File: config.mk
export PLATFORM = ihp-sg13g2
export DESIGN_NAME = div_share_ctrl
export DESIGN_NICKNAME = d
export VERILOG_FILES = /design/src/rtl/div_share_ctrl.sv
export SDC_FILE = /design/constraint.sdc
export NUM_CORES = 1
export LEC_CHECK = 0
export BUFFER_PORTS_ARGS = -buffer_cell sg13g2_buf_1
export CAP_MARGIN = 15
export CELL_PAD_IN_SITES_DETAIL_PLACEMENT = 0
export CELL_PAD_IN_SITES_GLOBAL_PLACEMENT = 1
export CORE_MARGIN = 20
export CORE_UTILIZATION = 43
export DETAILED_ROUTE_END_ITERATION = 8
export PLACE_DENSITY_LB_ADDON = 0.1
export SETUP_SLACK_MARGIN = 0.5
export SYNTH_ARGS = -nofsm -noshare
export SYNTH_HDL_FRONTEND = slang
export SYNTH_SLANG_ARGS = --single-unit
File: constraint.sdc
create_clock -name CK -period 4.2 [get_ports CK]
set_clock_uncertainty 0.1 [all_clocks]
set_input_delay 0 -clock CK [delete_from_list [all_inputs] [get_ports CK]]
set_output_delay 0 -clock CK [all_outputs]
set_load 0.01 [all_outputs]
File: src/rtl/div_share_ctrl.sv
// div_share_ctrl: round-robin controller that shares one iterative divider
// among NREQ requesters.
// Ports:
//   CK, RST                  clock, asynchronous active-high reset
//   req, in1_bus, in2_bus    per-requester request level and packed operands
//   gnt, rsp_valid           one-hot owner and one-hot result pulse
//   quotient, reminder       result data, valid with rsp_valid
//   dbz, err_timeout         divide-by-zero / watchdog flags, valid with rsp_valid
//   busy                     high whenever the controller is not idle
//   div_start, div_in1/2     launch pulse and operands to the divider
//   div_done, div_quo/rem    completion pulse and results from the divider
module div_share_ctrl #(
  parameter int unsigned NREQ    = 4,
  parameter int unsigned W       = 16,
  parameter int unsigned TIMEOUT = 40
) (
  input  logic              CK,
  input  logic              RST,
  input  logic [NREQ-1:0]   req,
  input  logic [NREQ*W-1:0] in1_bus,
  input  logic [NREQ*W-1:0] in2_bus,
  output logic [NREQ-1:0]   gnt,
  output logic [NREQ-1:0]   rsp_valid,
  output logic [W-1:0]      quotient,
  output logic [W-1:0]      reminder,
  output logic              dbz,
  output logic              err_timeout,
  output logic              busy,
  output logic              div_start,
  output logic [W-1:0]      div_in1,
  output logic [W-1:0]      div_in2,
  input  logic              div_done,
  input  logic [W-1:0]      div_quo,
  input  logic [W-1:0]      div_rem
);

  localparam int unsigned IW = (NREQ > 1) ? $clog2(NREQ) : 1;
  localparam int unsigned TW = $clog2(TIMEOUT);

  typedef enum logic [1:0] {S_IDLE, S_ISSUE, S_WAIT, S_RESP} state_t;

  state_t             state_q, state_d;
  logic [IW-1:0]      rr_ptr_q, rr_ptr_d;
  logic [IW-1:0]      win_q, win_d;
  logic [W-1:0]       a_q, a_d, b_q, b_d;
  logic [TW-1:0]      wd_cnt_q, wd_cnt_d;
  logic [NREQ-1:0]    gnt_q, gnt_d, rsp_valid_q, rsp_valid_d;
  logic [W-1:0]       quotient_q, quotient_d, reminder_q, reminder_d;
  logic               dbz_q, dbz_d, err_timeout_q, err_timeout_d;
  logic               busy_q, busy_d, div_start_q, div_start_d;
  logic [W-1:0]       div_in1_q, div_in1_d, div_in2_q, div_in2_d;

  logic               pick_vld;
  logic [IW-1:0]      pick_idx;
  logic [W-1:0]       sel_a, sel_b;

  function automatic logic [NREQ-1:0] onehot(input logic [IW-1:0] ix);
    onehot = '0;
    for (int i = 0; i < int'(NREQ); i++) begin
      if (ix == IW'(i)) onehot[i] = 1'b1;
    end
  endfunction

  // Round-robin pick: first requester at or after rr_ptr, wrapping.
  always_comb begin
    int cand_full;
    logic [IW-1:0] cand;
    pick_vld  = 1'b0;
    pick_idx  = '0;
    cand_full = 0;
    cand      = '0;
    for (int k = 0; k < int'(NREQ); k++) begin
      cand_full = int'(rr_ptr_q) + k;
      if (cand_full >= int'(NREQ)) cand_full = cand_full - int'(NREQ);
      cand = IW'(cand_full);
      if (!pick_vld && req[cand]) begin
        pick_vld = 1'b1;
        pick_idx = cand;
      end
    end
  end

  // Operand mux for the picked requester.
  always_comb begin
    sel_a = '0;
    sel_b = '0;
    for (int i = 0; i < int'(NREQ); i++) begin
      if (pick_idx == IW'(i)) begin
        sel_a = in1_bus[i*W +: W];
        sel_b = in2_bus[i*W +: W];
      end
    end
  end

  // Next-state and registered-output logic. Outputs are computed for the
  // state being entered so they are visible during that state's cycle.
  always_comb begin
    state_d       = state_q;
    rr_ptr_d      = rr_ptr_q;
    win_d         = win_q;
    a_d           = a_q;
    b_d           = b_q;
    wd_cnt_d      = wd_cnt_q;
    gnt_d         = gnt_q;
    rsp_valid_d   = '0;
    quotient_d    = quotient_q;
    reminder_d    = reminder_q;
    dbz_d         = 1'b0;
    err_timeout_d = 1'b0;
    div_start_d   = 1'b0;
    div_in1_d     = div_in1_q;
    div_in2_d     = div_in2_q;

    case (state_q)
      S_IDLE: begin
        if (pick_vld) begin
          win_d   = pick_idx;
          a_d     = sel_a;
          b_d     = sel_b;
          gnt_d   = onehot(pick_idx);
          state_d = S_ISSUE;
          // Launch is pre-registered so div_start is high during ISSUE.
          if (sel_b != '0) begin
            div_start_d = 1'b1;
            div_in1_d   = sel_a;
            div_in2_d   = sel_b;
          end
        end
      end
      S_ISSUE: begin
        if (b_q == '0) begin
          quotient_d  = '1;
          reminder_d  = a_q;
          dbz_d       = 1'b1;
          rsp_valid_d = onehot(win_q);
          state_d     = S_RESP;
        end else begin
          wd_cnt_d = '0;
          state_d  = S_WAIT;
        end
      end
      S_WAIT: begin
        // div_done takes priority over a simultaneous watchdog expiry.
        if (div_done) begin
          quotient_d  = div_quo;
          reminder_d  = div_rem;
          rsp_valid_d = onehot(win_q);
          state_d     = S_RESP;
        end else if (wd_cnt_q == TW'(TIMEOUT - 1)) begin
          quotient_d    = '0;
          reminder_d    = '0;
          err_timeout_d = 1'b1;
          rsp_valid_d   = onehot(win_q);
          state_d       = S_RESP;
        end else begin
          wd_cnt_d = wd_cnt_q + TW'(1);
        end
      end
      S_RESP: begin
        gnt_d    = '0;
        rr_ptr_d = (win_q == IW'(NREQ - 1)) ? '0 : win_q + IW'(1);
        state_d  = S_IDLE;
      end
      default: state_d = S_IDLE;
    endcase

    busy_d = (state_d != S_IDLE);
  end

  // State and output registers.
  always_ff @(posedge CK or posedge RST) begin
    if (RST) begin
      state_q       <= S_IDLE;
      rr_ptr_q      <= '0;
      win_q         <= '0;
      a_q           <= '0;
      b_q           <= '0;
      wd_cnt_q      <= '0;
      gnt_q         <= '0;
      rsp_valid_q   <= '0;
      quotient_q    <= '0;
      reminder_q    <= '0;
      dbz_q         <= 1'b0;
      err_timeout_q <= 1'b0;
      busy_q        <= 1'b0;
      div_start_q   <= 1'b0;
      div_in1_q     <= '0;
      div_in2_q     <= '0;
    end else begin
      state_q       <= state_d;
      rr_ptr_q      <= rr_ptr_d;
      win_q         <= win_d;
      a_q           <= a_d;
      b_q           <= b_d;
      wd_cnt_q      <= wd_cnt_d;
      gnt_q         <= gnt_d;
      rsp_valid_q   <= rsp_valid_d;
      quotient_q    <= quotient_d;
      reminder_q    <= reminder_d;
      dbz_q         <= dbz_d;
      err_timeout_q <= err_timeout_d;
      busy_q        <= busy_d;
      div_start_q   <= div_start_d;
      div_in1_q     <= div_in1_d;
      div_in2_q     <= div_in2_d;
    end
  end

  assign gnt         = gnt_q;
  assign rsp_valid   = rsp_valid_q;
  assign quotient    = quotient_q;
  assign reminder    = reminder_q;
  assign dbz         = dbz_q;
  assign err_timeout = err_timeout_q;
  assign busy        = busy_q;
  assign div_start   = div_start_q;
  assign div_in1     = div_in1_q;
  assign div_in2     = div_in2_q;

endmodule

File: ihp-sg13g2_excerpts/config.mk
# Some lines of ihp-sg13g2/config.mk
# The design's config.mk overrides what is set with ?=.
export DONT_USE_CELLS += \
sg13g2_lgcp_1 \
sg13g2_sighold \
sg13g2_slgcp_1 \
sg13g2_dfrbp_2
export CORE_MARGIN ?= 17.5
export PLACE_DENSITY ?= 0.65
export MIN_ROUTING_LAYER    ?= Metal2
export MAX_ROUTING_LAYER    ?= Metal5
File: ihp-sg13g2_excerpts/tech.lef
# Some lines of ihp-sg13g2/lef/sg13g2_tech.lef
LAYER Metal2
  TYPE ROUTING ;
  DIRECTION VERTICAL ;
  PITCH 0.48 ;
  WIDTH 0.20 ;
END Metal2
LAYER Metal3
  TYPE ROUTING ;
  DIRECTION HORIZONTAL ;
  PITCH 0.42 ;
  WIDTH 0.20 ;
END Metal3
LAYER Metal4
  TYPE ROUTING ;
  DIRECTION VERTICAL ;
  PITCH 0.48 ;
  WIDTH 0.20 ;
END Metal4
LAYER Metal5
  TYPE ROUTING ;
  DIRECTION HORIZONTAL ;
  PITCH 0.42 ;
  WIDTH 0.20 ;
END Metal5
# Some lines of ihp-sg13g2/lef/sg13g2_stdcell.lef
SITE CoreSite
  CLASS CORE ;
  SIZE 0.48 BY 3.78 ;
END CoreSite
File: ihp-sg13g2_excerpts/setRC.tcl
# Some lines of ihp-sg13g2/setRC.tcl
# Resistance in kohm and capacitance in pF, per um of wire. Final timing uses extracted values instead.
set_layer_rc -layer Metal2 -resistance 2.53519E-03 -capacitance 1.69121E-04
set_layer_rc -layer Metal3 -resistance 1.54329E-03 -capacitance 1.82832E-04
set_layer_rc -layer Metal4 -resistance 6.31424E-04 -capacitance 1.66454E-04
set_layer_rc -layer Metal5 -resistance 6.84051E-04 -capacitance 8.57431E-05
set_wire_rc -signal -resistance 2.07259E-03 -capacitance 1.73072E-04
set_wire_rc -clock -resistance 2.48603E-03 -capacitance 1.44812E-04
File: ihp-sg13g2_excerpts/cells.lib
/* Excerpt of the cell library that the flow read, with its values unchanged. It holds, for a
   selection of cell families, the type with the most instances after synthesis. It also covers part
   of the worst setup path after synthesis. Delay tables are given for some arcs of that path, cut
   to the rows and columns near its slews and loads. Where several tables fit an arc's edges, the
   slowest sets its delay; tables that set no delay on this path are left out. Everything else is
   left out. */
/* ihp-sg13g2/lib/sg13g2_stdcell_typ_1p20V_25C.lib */
library (sg13g2_stdcell_typ_1p20V_25C) {
  delay_model : table_lookup;
  capacitive_load_unit (1,pf);
  leakage_power_unit : "1pW";
  time_unit : "1ns";
  voltage_unit : "1V";
  nom_temperature : 25;
  nom_voltage : 1.2;
  operating_conditions (sg13g2_stdcell_typ_1p20V_25C) {
    process : 1;
    temperature : 25;
    voltage : 1.2;
  }
  lu_table_template (TIMING_DELAY_7x7ds1) {
    variable_1 : input_net_transition;
    variable_2 : total_output_net_capacitance;
  }
  cell (sg13g2_a21oi_1) {
    area : 9.072;
    cell_leakage_power : 114.477;
    pin (Y) {
      direction : "output";
      function : "!((A1*A2)+B1)";
      max_capacitance : 0.3;
    }
    pin (A1) {
      direction : "input";
      capacitance : 0.00301392;
      rise_capacitance : 0.00298592;
      fall_capacitance : 0.00304192;
    }
    pin (A2) {
      direction : "input";
      capacitance : 0.00304949;
      rise_capacitance : 0.00309582;
      fall_capacitance : 0.00300316;
    }
    pin (B1) {
      direction : "input";
      capacitance : 0.00287829;
      rise_capacitance : 0.0029488;
      fall_capacitance : 0.00280779;
    }
  }
  cell (sg13g2_a22oi_1) {
    area : 10.8486;
    pin (Y) {
      direction : "output";
      function : "!((A1*A2)+(B1*B2))";
      max_capacitance : 0.3;
      timing () {
        related_pin : "B1";
        timing_sense : negative_unate;
        timing_type : combinational;
        when : "(A1 * !A2)";
        cell_rise (TIMING_DELAY_7x7ds1) {
          index_1 ("0.0186, 0.0966");
          index_2 ("0.001, 0.0234");
          values ( \
            "0.0570122, 0.189285", \
            "0.0875936, 0.225227" \
          );
        }
      }
    }
    pin (A1) {
      direction : "input";
      capacitance : 0.00310361;
      rise_capacitance : 0.00308057;
      fall_capacitance : 0.00312665;
    }
    pin (A2) {
      direction : "input";
      capacitance : 0.00309569;
      rise_capacitance : 0.00314706;
      fall_capacitance : 0.00304433;
    }
    pin (B1) {
      direction : "input";
      capacitance : 0.00303787;
      rise_capacitance : 0.00317505;
      fall_capacitance : 0.0029007;
    }
    pin (B2) {
      direction : "input";
      capacitance : 0.00301539;
      rise_capacitance : 0.00307879;
      fall_capacitance : 0.002952;
    }
  }
  cell (sg13g2_and2_1) {
    area : 9.072;
    pin (X) {
      direction : "output";
      function : "(A*B)";
      max_capacitance : 0.3;
      timing () {
        related_pin : "A";
        timing_sense : positive_unate;
        timing_type : combinational;
        cell_rise (TIMING_DELAY_7x7ds1) {
          index_1 ("0.0186, 0.0966, 0.174, 0.3294");
          index_2 ("0.001, 0.0234");
          values ( \
            "0.0662975, 0.135082", \
            "0.0984872, 0.168245", \
            "0.119611, 0.190195", \
            "0.149466, 0.222967" \
          );
        }
      }
    }
    pin (A) {
      direction : "input";
      capacitance : 0.00254256;
      rise_capacitance : 0.00254437;
      fall_capacitance : 0.00254074;
    }
    pin (B) {
      direction : "input";
      capacitance : 0.00253612;
      rise_capacitance : 0.0025895;
      fall_capacitance : 0.00248274;
    }
  }
  cell (sg13g2_buf_16) {
    area : 45.36;
    pin (X) {
      direction : "output";
      function : "A";
      max_capacitance : 4.8;
      timing () {
        related_pin : "A";
        timing_sense : positive_unate;
        timing_type : combinational;
        cell_fall (TIMING_DELAY_7x7ds1) {
          index_1 ("0.0186, 0.0966");
          index_2 ("0.001, 0.3744, 0.624");
          values ( \
            "0.0631229, 0.12956, 0.165312", \
            "0.100157, 0.167888, 0.203552" \
          );
        }
      }
    }
    pin (A) {
      direction : "input";
      capacitance : 0.0170499;
      rise_capacitance : 0.0173358;
      fall_capacitance : 0.016764;
    }
  }
  cell (sg13g2_dfrbpq_1) {
    area : 48.9888;
    cell_leakage_power : 510.516;
    pin (Q) {
      direction : "output";
      function : "IQ";
      max_capacitance : 0.3;
      timing () {
        related_pin : "CLK";
        timing_sense : non_unate;
        timing_type : rising_edge;
        cell_rise (TIMING_DELAY_7x7ds1) {
          index_1 ("0.0186, 0.0966");
          index_2 ("0.001, 0.0234");
          values ( \
            "0.156312, 0.221556", \
            "0.193883, 0.259702" \
          );
        }
      }
    }
    pin (CLK) {
      direction : "input";
      capacitance : 0.00276968;
      rise_capacitance : 0.00296935;
      fall_capacitance : 0.00253673;
    }
    pin (D) {
      direction : "input";
      capacitance : 0.00141962;
      rise_capacitance : 0.00140953;
      fall_capacitance : 0.00142972;
    }
    pin (RESET_B) {
      direction : "input";
      capacitance : 0.00508666;
      rise_capacitance : 0.00509659;
      fall_capacitance : 0.00507838;
    }
    ff (IQ,IQN) {
      clear : "RESET_B'";
      clocked_on : "CLK";
      next_state : "D";
    }
  }
  cell (sg13g2_inv_1) {
    area : 5.4432;
    cell_leakage_power : 63.0032;
    pin (Y) {
      direction : "output";
      function : "!(A)";
      max_capacitance : 0.3;
    }
    pin (A) {
      direction : "input";
      capacitance : 0.00286745;
      rise_capacitance : 0.0029192;
      fall_capacitance : 0.00281571;
    }
  }
  cell (sg13g2_mux2_1) {
    area : 18.144;
    pin (X) {
      direction : "output";
      function : "(!S*A0)+(S*A1)";
      max_capacitance : 0.3;
      timing () {
        related_pin : "S";
        timing_sense : negative_unate;
        timing_type : combinational;
        when : "(A0 * !A1)";
        cell_rise (TIMING_DELAY_7x7ds1) {
          index_1 ("0.0186, 0.0966");
          index_2 ("0.001, 0.0234, 0.039");
          values ( \
            "0.115562, 0.184804, 0.228487", \
            "0.148863, 0.218209, 0.261906" \
          );
        }
      }
    }
    pin (A0) {
      direction : "input";
      capacitance : 0.00278055;
      rise_capacitance : 0.00282301;
      fall_capacitance : 0.00273808;
    }
    pin (A1) {
      direction : "input";
      capacitance : 0.00288461;
      rise_capacitance : 0.0029269;
      fall_capacitance : 0.00284232;
    }
    pin (S) {
      direction : "input";
      capacitance : 0.00505031;
      rise_capacitance : 0.00509659;
      fall_capacitance : 0.00500403;
    }
  }
  cell (sg13g2_mux4_1) {
    area : 38.1024;
    cell_leakage_power : 464.975;
    pin (X) {
      direction : "output";
      function : "(A0*(!S0*!S1))+(A1*(S0*!S1))+(A2*(!S0*S1))+(A3*(S0*S1))";
      max_capacitance : 0.3;
    }
    pin (A0) {
      direction : "input";
      capacitance : 0.0027824;
      rise_capacitance : 0.00282588;
      fall_capacitance : 0.00273892;
    }
    pin (A1) {
      direction : "input";
      capacitance : 0.00275974;
      rise_capacitance : 0.00280055;
      fall_capacitance : 0.00271894;
    }
    pin (A2) {
      direction : "input";
      capacitance : 0.00278105;
      rise_capacitance : 0.0028228;
      fall_capacitance : 0.0027393;
    }
    pin (A3) {
      direction : "input";
      capacitance : 0.00284281;
      rise_capacitance : 0.00288339;
      fall_capacitance : 0.00280222;
    }
    pin (S0) {
      direction : "input";
      capacitance : 0.00824878;
      rise_capacitance : 0.00983066;
      fall_capacitance : 0.0066669;
    }
    pin (S1) {
      direction : "input";
      capacitance : 0.00501805;
      rise_capacitance : 0.0050733;
      fall_capacitance : 0.0049628;
    }
  }
  cell (sg13g2_nor4_1) {
    area : 10.8864;
    pin (Y) {
      direction : "output";
      function : "!(A+B+C+D)";
      max_capacitance : 0.3;
      timing () {
        related_pin : "B";
        timing_sense : negative_unate;
        timing_type : combinational;
        cell_rise (TIMING_DELAY_7x7ds1) {
          index_1 ("0.0186, 0.0966");
          index_2 ("0.001, 0.0234");
          values ( \
            "0.110973, 0.377816", \
            "0.136035, 0.404107" \
          );
        }
      }
    }
    pin (A) {
      direction : "input";
      capacitance : 0.00298675;
      rise_capacitance : 0.0029524;
      fall_capacitance : 0.00302109;
    }
    pin (B) {
      direction : "input";
      capacitance : 0.003003;
      rise_capacitance : 0.00299387;
      fall_capacitance : 0.00301212;
    }
    pin (C) {
      direction : "input";
      capacitance : 0.00297233;
      rise_capacitance : 0.00298617;
      fall_capacitance : 0.00295848;
    }
    pin (D) {
      direction : "input";
      capacitance : 0.00283259;
      rise_capacitance : 0.00292446;
      fall_capacitance : 0.00274073;
    }
  }
  cell (sg13g2_o21ai_1) {
    area : 9.072;
    cell_leakage_power : 126.64;
    pin (Y) {
      direction : "output";
      function : "!((A1+A2)*B1)";
      max_capacitance : 0.3;
    }
    pin (A1) {
      direction : "input";
      capacitance : 0.00337155;
      rise_capacitance : 0.00346418;
      fall_capacitance : 0.00327892;
    }
    pin (A2) {
      direction : "input";
      capacitance : 0.0033406;
      rise_capacitance : 0.00352754;
      fall_capacitance : 0.00315366;
    }
    pin (B1) {
      direction : "input";
      capacitance : 0.00320963;
      rise_capacitance : 0.00329962;
      fall_capacitance : 0.00311964;
    }
  }
  cell (sg13g2_or2_1) {
    area : 9.072;
    pin (X) {
      direction : "output";
      function : "(A+B)";
      max_capacitance : 0.3;
      timing () {
        related_pin : "B";
        timing_sense : positive_unate;
        timing_type : combinational;
        cell_fall (TIMING_DELAY_7x7ds1) {
          index_1 ("0.0186, 0.0966");
          index_2 ("0.001, 0.0234");
          values ( \
            "0.0860163, 0.150795", \
            "0.117977, 0.183621" \
          );
        }
      }
    }
    pin (A) {
      direction : "input";
      capacitance : 0.00246875;
      rise_capacitance : 0.0024593;
      fall_capacitance : 0.00247819;
    }
    pin (B) {
      direction : "input";
      capacitance : 0.00229712;
      rise_capacitance : 0.00234896;
      fall_capacitance : 0.00224527;
    }
  }
}
Word-level counts from Yosys, hierarchy flattened:

Cells that the tools add are included.
Widths: inputs -> output; s select.

* add/sub/neg operators: 9
* $lt $le $gt $ge: 8
* equal/unequal tests: 16
* multiplexer cells: 67
* reduce and logical (&&, ||, !) cells: 19

Operators by type and width (count)
* $mux 16: 13
* $pmux 16 s2: 2
* $mux 1: 25
* $mux 2: 12
* $mux 6: 3
* $logic_not 16->1: 1
* $mux 4: 4
* $pmux 4 s2: 2
* $reduce_bool 16->1: 1
* $eq 2x2->1 const B: 6
* $lt 2x3->1 const B: 4
* $pmux 6 s2: 1
* $ne 2x2->1 const B: 5
* $ge 3x3->1 const B: 3
* $bmux 1 s2: 4
* $pmux 2 s4: 1
* $sub 2x1->2 const B: 4
* $add 2x2->3 const B: 2
* $add 6x1->6 const B: 1
* $eq 2x1->1 const B: 3
* $eq 6x6->1 const B: 1
* $logic_not 2->1: 3
* $reduce_and 3->1: 2
* $reduce_bool 2->1: 3
* 8 further kinds: 13

* bits in registers: 120
* input port bits: 167

Logic depth before layout (Yosys ltp):

* depth after elaboration: 23
* gate-level depth with buffers: 12

Worst setup path before layout:

OpenSTA, ideal clock, no wires.

* path type: register to register
* from: register rr_ptr_q[0]
* to: register div_in1_q[5] (netlist: div_in1[5])
* setup time: 0.118 ns
* arrival: 1.419 ns
* required time: 3.982 ns
* slack: 2.563 ns
* cell stages (with the launch flop): 12
* path buffers: 3
* period minus slack after synthesis: 1.637 ns
* cell sequence: dfrbpq_1 -> nor2b_2 -> or2_1 -> a22oi_1 -> buf_4 -> mux4_1 -> nor4_1 -> and2_1 -> a21oi_2 -> buf_8 -> buf_16 -> mux2_1

* longest elaborated chain between the ends: 21

Ends and longest elaborated chain
* start, declared: RTL line 43 `logic [IW-1:0] rr_ptr_q, rr_ptr_d;`
* start signal, assigned: RTL line 191 `rr_ptr_q <= rr_ptr_d;`
* parallel branches: the longest is 21 deep, another holds $add 2x1->3
* end signal, assigned: RTL line 204 `div_in1_q <= div_in1_d;`
* end, declared: RTL line 51 `logic [W-1:0] div_in1_q, div_in1_d, div_in2_q, div_in2_d;`

Several ways; the timed one is not identified. The select of a mux whose other input is x is not followed.
A chain may end at the register's enable or synchronous reset.

Worst setup path after layout:

* from: register rr_ptr_q[0]
* to: register div_in1_q[6] (netlist: div_in1[6])

Same word-level chain as after synthesis.

Cells and area after synthesis, for the excerpt's cell types:

Cells by type
* dfrbpq_1: count 120, area 5878.7 um^2
* o21ai_1: count 56, area 508.0 um^2
* inv_1: count 56, area 304.8 um^2
* a21oi_1: count 34, area 308.4 um^2
* mux4_1: count 32, area 1219.3 um^2
* mux2_1: count 32, area 580.6 um^2
* a22oi_1: count 18, area 195.3 um^2
* nor4_1: count 6, area 65.3 um^2
* and2_1: count 4, area 36.3 um^2
* buf_16: count 3, area 136.1 um^2
* or2_1: count 2, area 18.1 um^2
* other types (19): count 129, area 1193.9 um^2
* total: count 492, area 10444.8 um^2

Worst setup path after synthesis, arc by arc:

OpenSTA, ideal clock, no wires.

* path type: register to register
* clock arrival at the launching flip-flop: 0.0000 ns

Arc by arc
* dfrbpq_1: arc CLK -> Q, edge in and out rise -> rise, input slew 0.0000 ns, fanout 3, load 0.0117 pF, cell delay 0.1784 ns
* nor2b_2: arc A -> Y, edge in and out rise -> fall, input slew 0.0581 ns, fanout 2, load 0.0079 pF, cell delay 0.0403 ns
* or2_1: arc B -> X, edge in and out fall -> fall, input slew 0.0297 ns, fanout 1, load 0.0029 pF, cell delay 0.0961 ns
* a22oi_1: arc B1 -> Y, edge in and out fall -> rise, input slew 0.0279 ns, fanout 1, load 0.0039 pF, cell delay 0.0776 ns
* buf_4: arc A -> X, edge in and out rise -> rise, input slew 0.0738 ns, fanout 10, load 0.0734 pF, cell delay 0.1601 ns
* mux4_1: arc S0 -> X, edge in and out rise -> fall, input slew 0.0886 ns, fanout 2, load 0.0059 pF, cell delay 0.2480 ns
* nor4_1: arc B -> Y, edge in and out fall -> rise, input slew 0.0474 ns, fanout 1, load 0.0025 pF, cell delay 0.1386 ns
* and2_1: arc A -> X, edge in and out rise -> rise, input slew 0.1084 ns, fanout 1, load 0.0062 pF, cell delay 0.1178 ns
* a21oi_2: arc A2 -> Y, edge in and out rise -> fall, input slew 0.0413 ns, fanout 1, load 0.0084 pF, cell delay 0.0651 ns
* buf_8: arc A -> X, edge in and out fall -> fall, input slew 0.0475 ns, fanout 6, load 0.0570 pF, cell delay 0.0966 ns
* buf_16: arc A -> X, edge in and out fall -> fall, input slew 0.0374 ns, fanout 10, load 0.0500 pF, cell delay 0.0808 ns
* mux2_1: arc S -> X, edge in and out fall -> rise, input slew 0.0259 ns, fanout 1, load 0.0014 pF, cell delay 0.1199 ns

* arrival: 1.4194 ns
* required time: 3.9820 ns
* slack: 2.5626 ns

==> impl_metrics.toml <==
[routing]
drc = 0
via_per_inst = 5.54
drtIter0Drc = 180
vias = 5131
routed_wirelength_mm = 27.9
metal3_length_mm = 12.9
metal4_length_um = 309
wl_per_cell_um = 30.1
ant_nets = 0
wl_metal2_mm = 14.7
drt_first_pass_iters = 6

[setup_path]
worstSetupEndpointType = "register"
path_max_fanout = 8
r2r-end = "div_in1[6]"
crit_arrival_ns = 2.77
cp-startpoint = "rr_ptr_q[0]"
r2r_setup_slack_ns = 1.56
r2r_start = "rr_ptr_q[0]"
start_kind = "register"
rr_worst_depth = 12
criticalPathCategory = "reg -> reg"
crit_required_ns = 4.34
cp-endpoint = "div_in1[6]"

[job]
drv_cap = 0

[yosys]
synth_seq_area_share_pct = 56.3
synthTopCellsByArea = "dfrbpq_1, mux4_1, mux2_1"
synth.largest_area_cell = "dfrbpq_1"
ys_warn_count = 1
syn_inst = 492
synthDominantCellAreaShare_pct = 56.3
synthDistinctLibCells = 30
syn_nets = 659
synth-main-ff-cell = "dfrbpq_1"
yosysMostFrequentCell = "dfrbpq_1"
syn-cell-area_um2 = 10400
syn_avg_cell_area_um2 = 21.2
synth.top_cells.by_count = "dfrbpq_1, inv_1, o21ai_1"
synth_seq_cells = 120

[die]
die_h_um = 196
tapCellCount = 0
initial_core_util_pct = 44.4
dieArea_um2 = 38400
core_area_um2 = 23500
pin_count = 243
rows = 40
die_w_um = 196

[sta]
setup_violations = 0
fmax_mhz = 379
drv_fanout = 1
worst_slew_pin_slew_ns = 0.506
finalMaxSlewViolations = 0
hold-worst-slack_ns = 0.0254
relSlewSlack_pct = 79.8
fin_setup_tns_ns = 0
fin_crit_sh_pct = 62.8
rsz0062_at_grt = "false"
hold_viol_final = 0
post-route-min-period_ns = 2.64

[place]
place_inst = 758
dp_hpwl_mm = 22.1
globalplace.congestion = 0.645
io_buffers = 242

[global_route]
grt.overflow.total = 0
grt_max_degree = 17
grt_use_total_pct = 9.59
grt_pass1_vias = 5704
grt_pass1_wl_mm = 41.6
antenna_found_initial = 0

[pwr]
leakage_uw = 0.635
vdd_ir_drop_max_mv = 4.65
pwr_density_cell_nw_per_um2 = 370

[clocking]
cts_tree = "built"
cts-root-buf = "buf_8"
clk_latency_ns = 0.37
cts_resized = 0
cts_sinks = 120
clk_pin_slew_ns = 0.02
h-tree-depth = 5
clockBufferDepth = 3
numCtsBuffers = 49

[final_layout]
area_growth_pct = 48.8
antenna_cells = 0
finalNetCount = 1087
fill_cells = 1099
finalCoreUtilization_pct = 66.1
layout-drive-gt1-share_pct = 5.94
fin_cells = 926

[run_status]
violations = "max-fanout violations"
status = "finished, violations left"

[worst_hold_path]
hold_class = "in -> reg"
## how the worst min path moves through the flow
stage	startpoint	to	slack [ns]	cells past startpoint
2_1_floorplan	div_rem[15]	reminder[15]	0.01	2
3_3_place_gp	div_rem[11]	reminder[11]	0.1	3
3_5_place_dp	div_rem[4]	reminder[4]	0.1	3
4_1_cts	req[3]	state_q[0]	0.008	5
5_1_grt	req[3]	state_q[0]	0.05	5
6_report	req[3]	state_q[0]	0.03	5
## registers in the layout, summed over array words and instances, names as in the netlist, 4 cells and up
register	count
gnt	4
reminder	16
wd_cnt_q	6
rsp_valid	4
a_q	16
div_in1	16
div_in2	16
b_q	16
quotient	16
## report_power, final
part	internal, µW	total, µW	switching, µW
clock	1130	1580	445
sequential	2280	2460	182
combinational	932	1720	784
## critical path, cell delays in order (launching register included)
cell and delay (ns):
dfrbpq_1 0.19, inv_1 0.06, a22oi_1 0.08, a21oi_2 0.17
buf_1 0.19, buf_1 0.25, buf_1 0.30, mux4_1 0.31
nor4_1 0.20, and2_1 0.15, a21oi_2 0.11, buf_1 0.21
mux2_1 0.18
## per-layer routing
layer / global-route usage, % / vias to the layer above / share of wire [%]
Metal4: 0.0345 / 0 / 1.1
Metal2: 23.3 / 2365 / 53
Metal1: - / 2716 / -
Metal5: 0 / - / 0
Metal3: 15.8 / 50 / 46
## area by class of cell
type / count / area, µm² / area share (%)
clock buffers: 49 / 1500 / 9.68
clock inverters: 8 / 43.5 / 0.280
inverters: 56 / 305 / 1.96
multi-input cells: 281 / 3810 / 24.5
flip-flops and latches: 120 / 5880 / 37.8
repair buffers: 412 / 4000 / 25.7
## metrics by stage
| step | power (µW) | area [µm²] | setup WS [ns] |
|---|---|---|---|
| floorplan | 3540 | 10400 | 1.84 |
| global placement | 3930 | 12200 | 1.72 |
| detailed placement | 3960 | 12200 | 1.59 |
| CTS | 5790 | 15500 | 1.58 |
| global route | 6030 | 15500 | 1.39 |
| finish | 5760 | 15500 | 1.56 |
## cell families after synthesis
group           after synthesis  synth area share, %
compound gates              110                 9.96
xor+xnor                      6                0.834
buf+inv                      91                 7.21
flops                       120                 56.3
mux                          64                 17.2
simple gates                101                 8.48
## what timing repair did
action | 4_1_cts | 5_1_grt
endpoints found under the setup margin | 0 | 0
setup buffers | 0 | 0
hold buffers | 111 | 0
hold endpoints to repair | 100 | 0
## cells in the final DEF, fill, tap and decap left out, types with 3 or more instances in the layout
cell and n:
buf_8 33, nor2b_1 4, nand3_1 6, mux2_1 32, dfrbpq_1 120, buf_1 301, buf_16 16, dlygate4sd3_1 111
nand3b_1 3, mux4_1 32, inv_1 64, nor4_2 3, a22oi_1 18, nand2_1 32, and2_1 4, xor2_1 5
nor2_1 28, a21oi_1 34, nor3_1 5, nor4_1 6, o21ai_1 56
(Power assumes the default switching activity.)
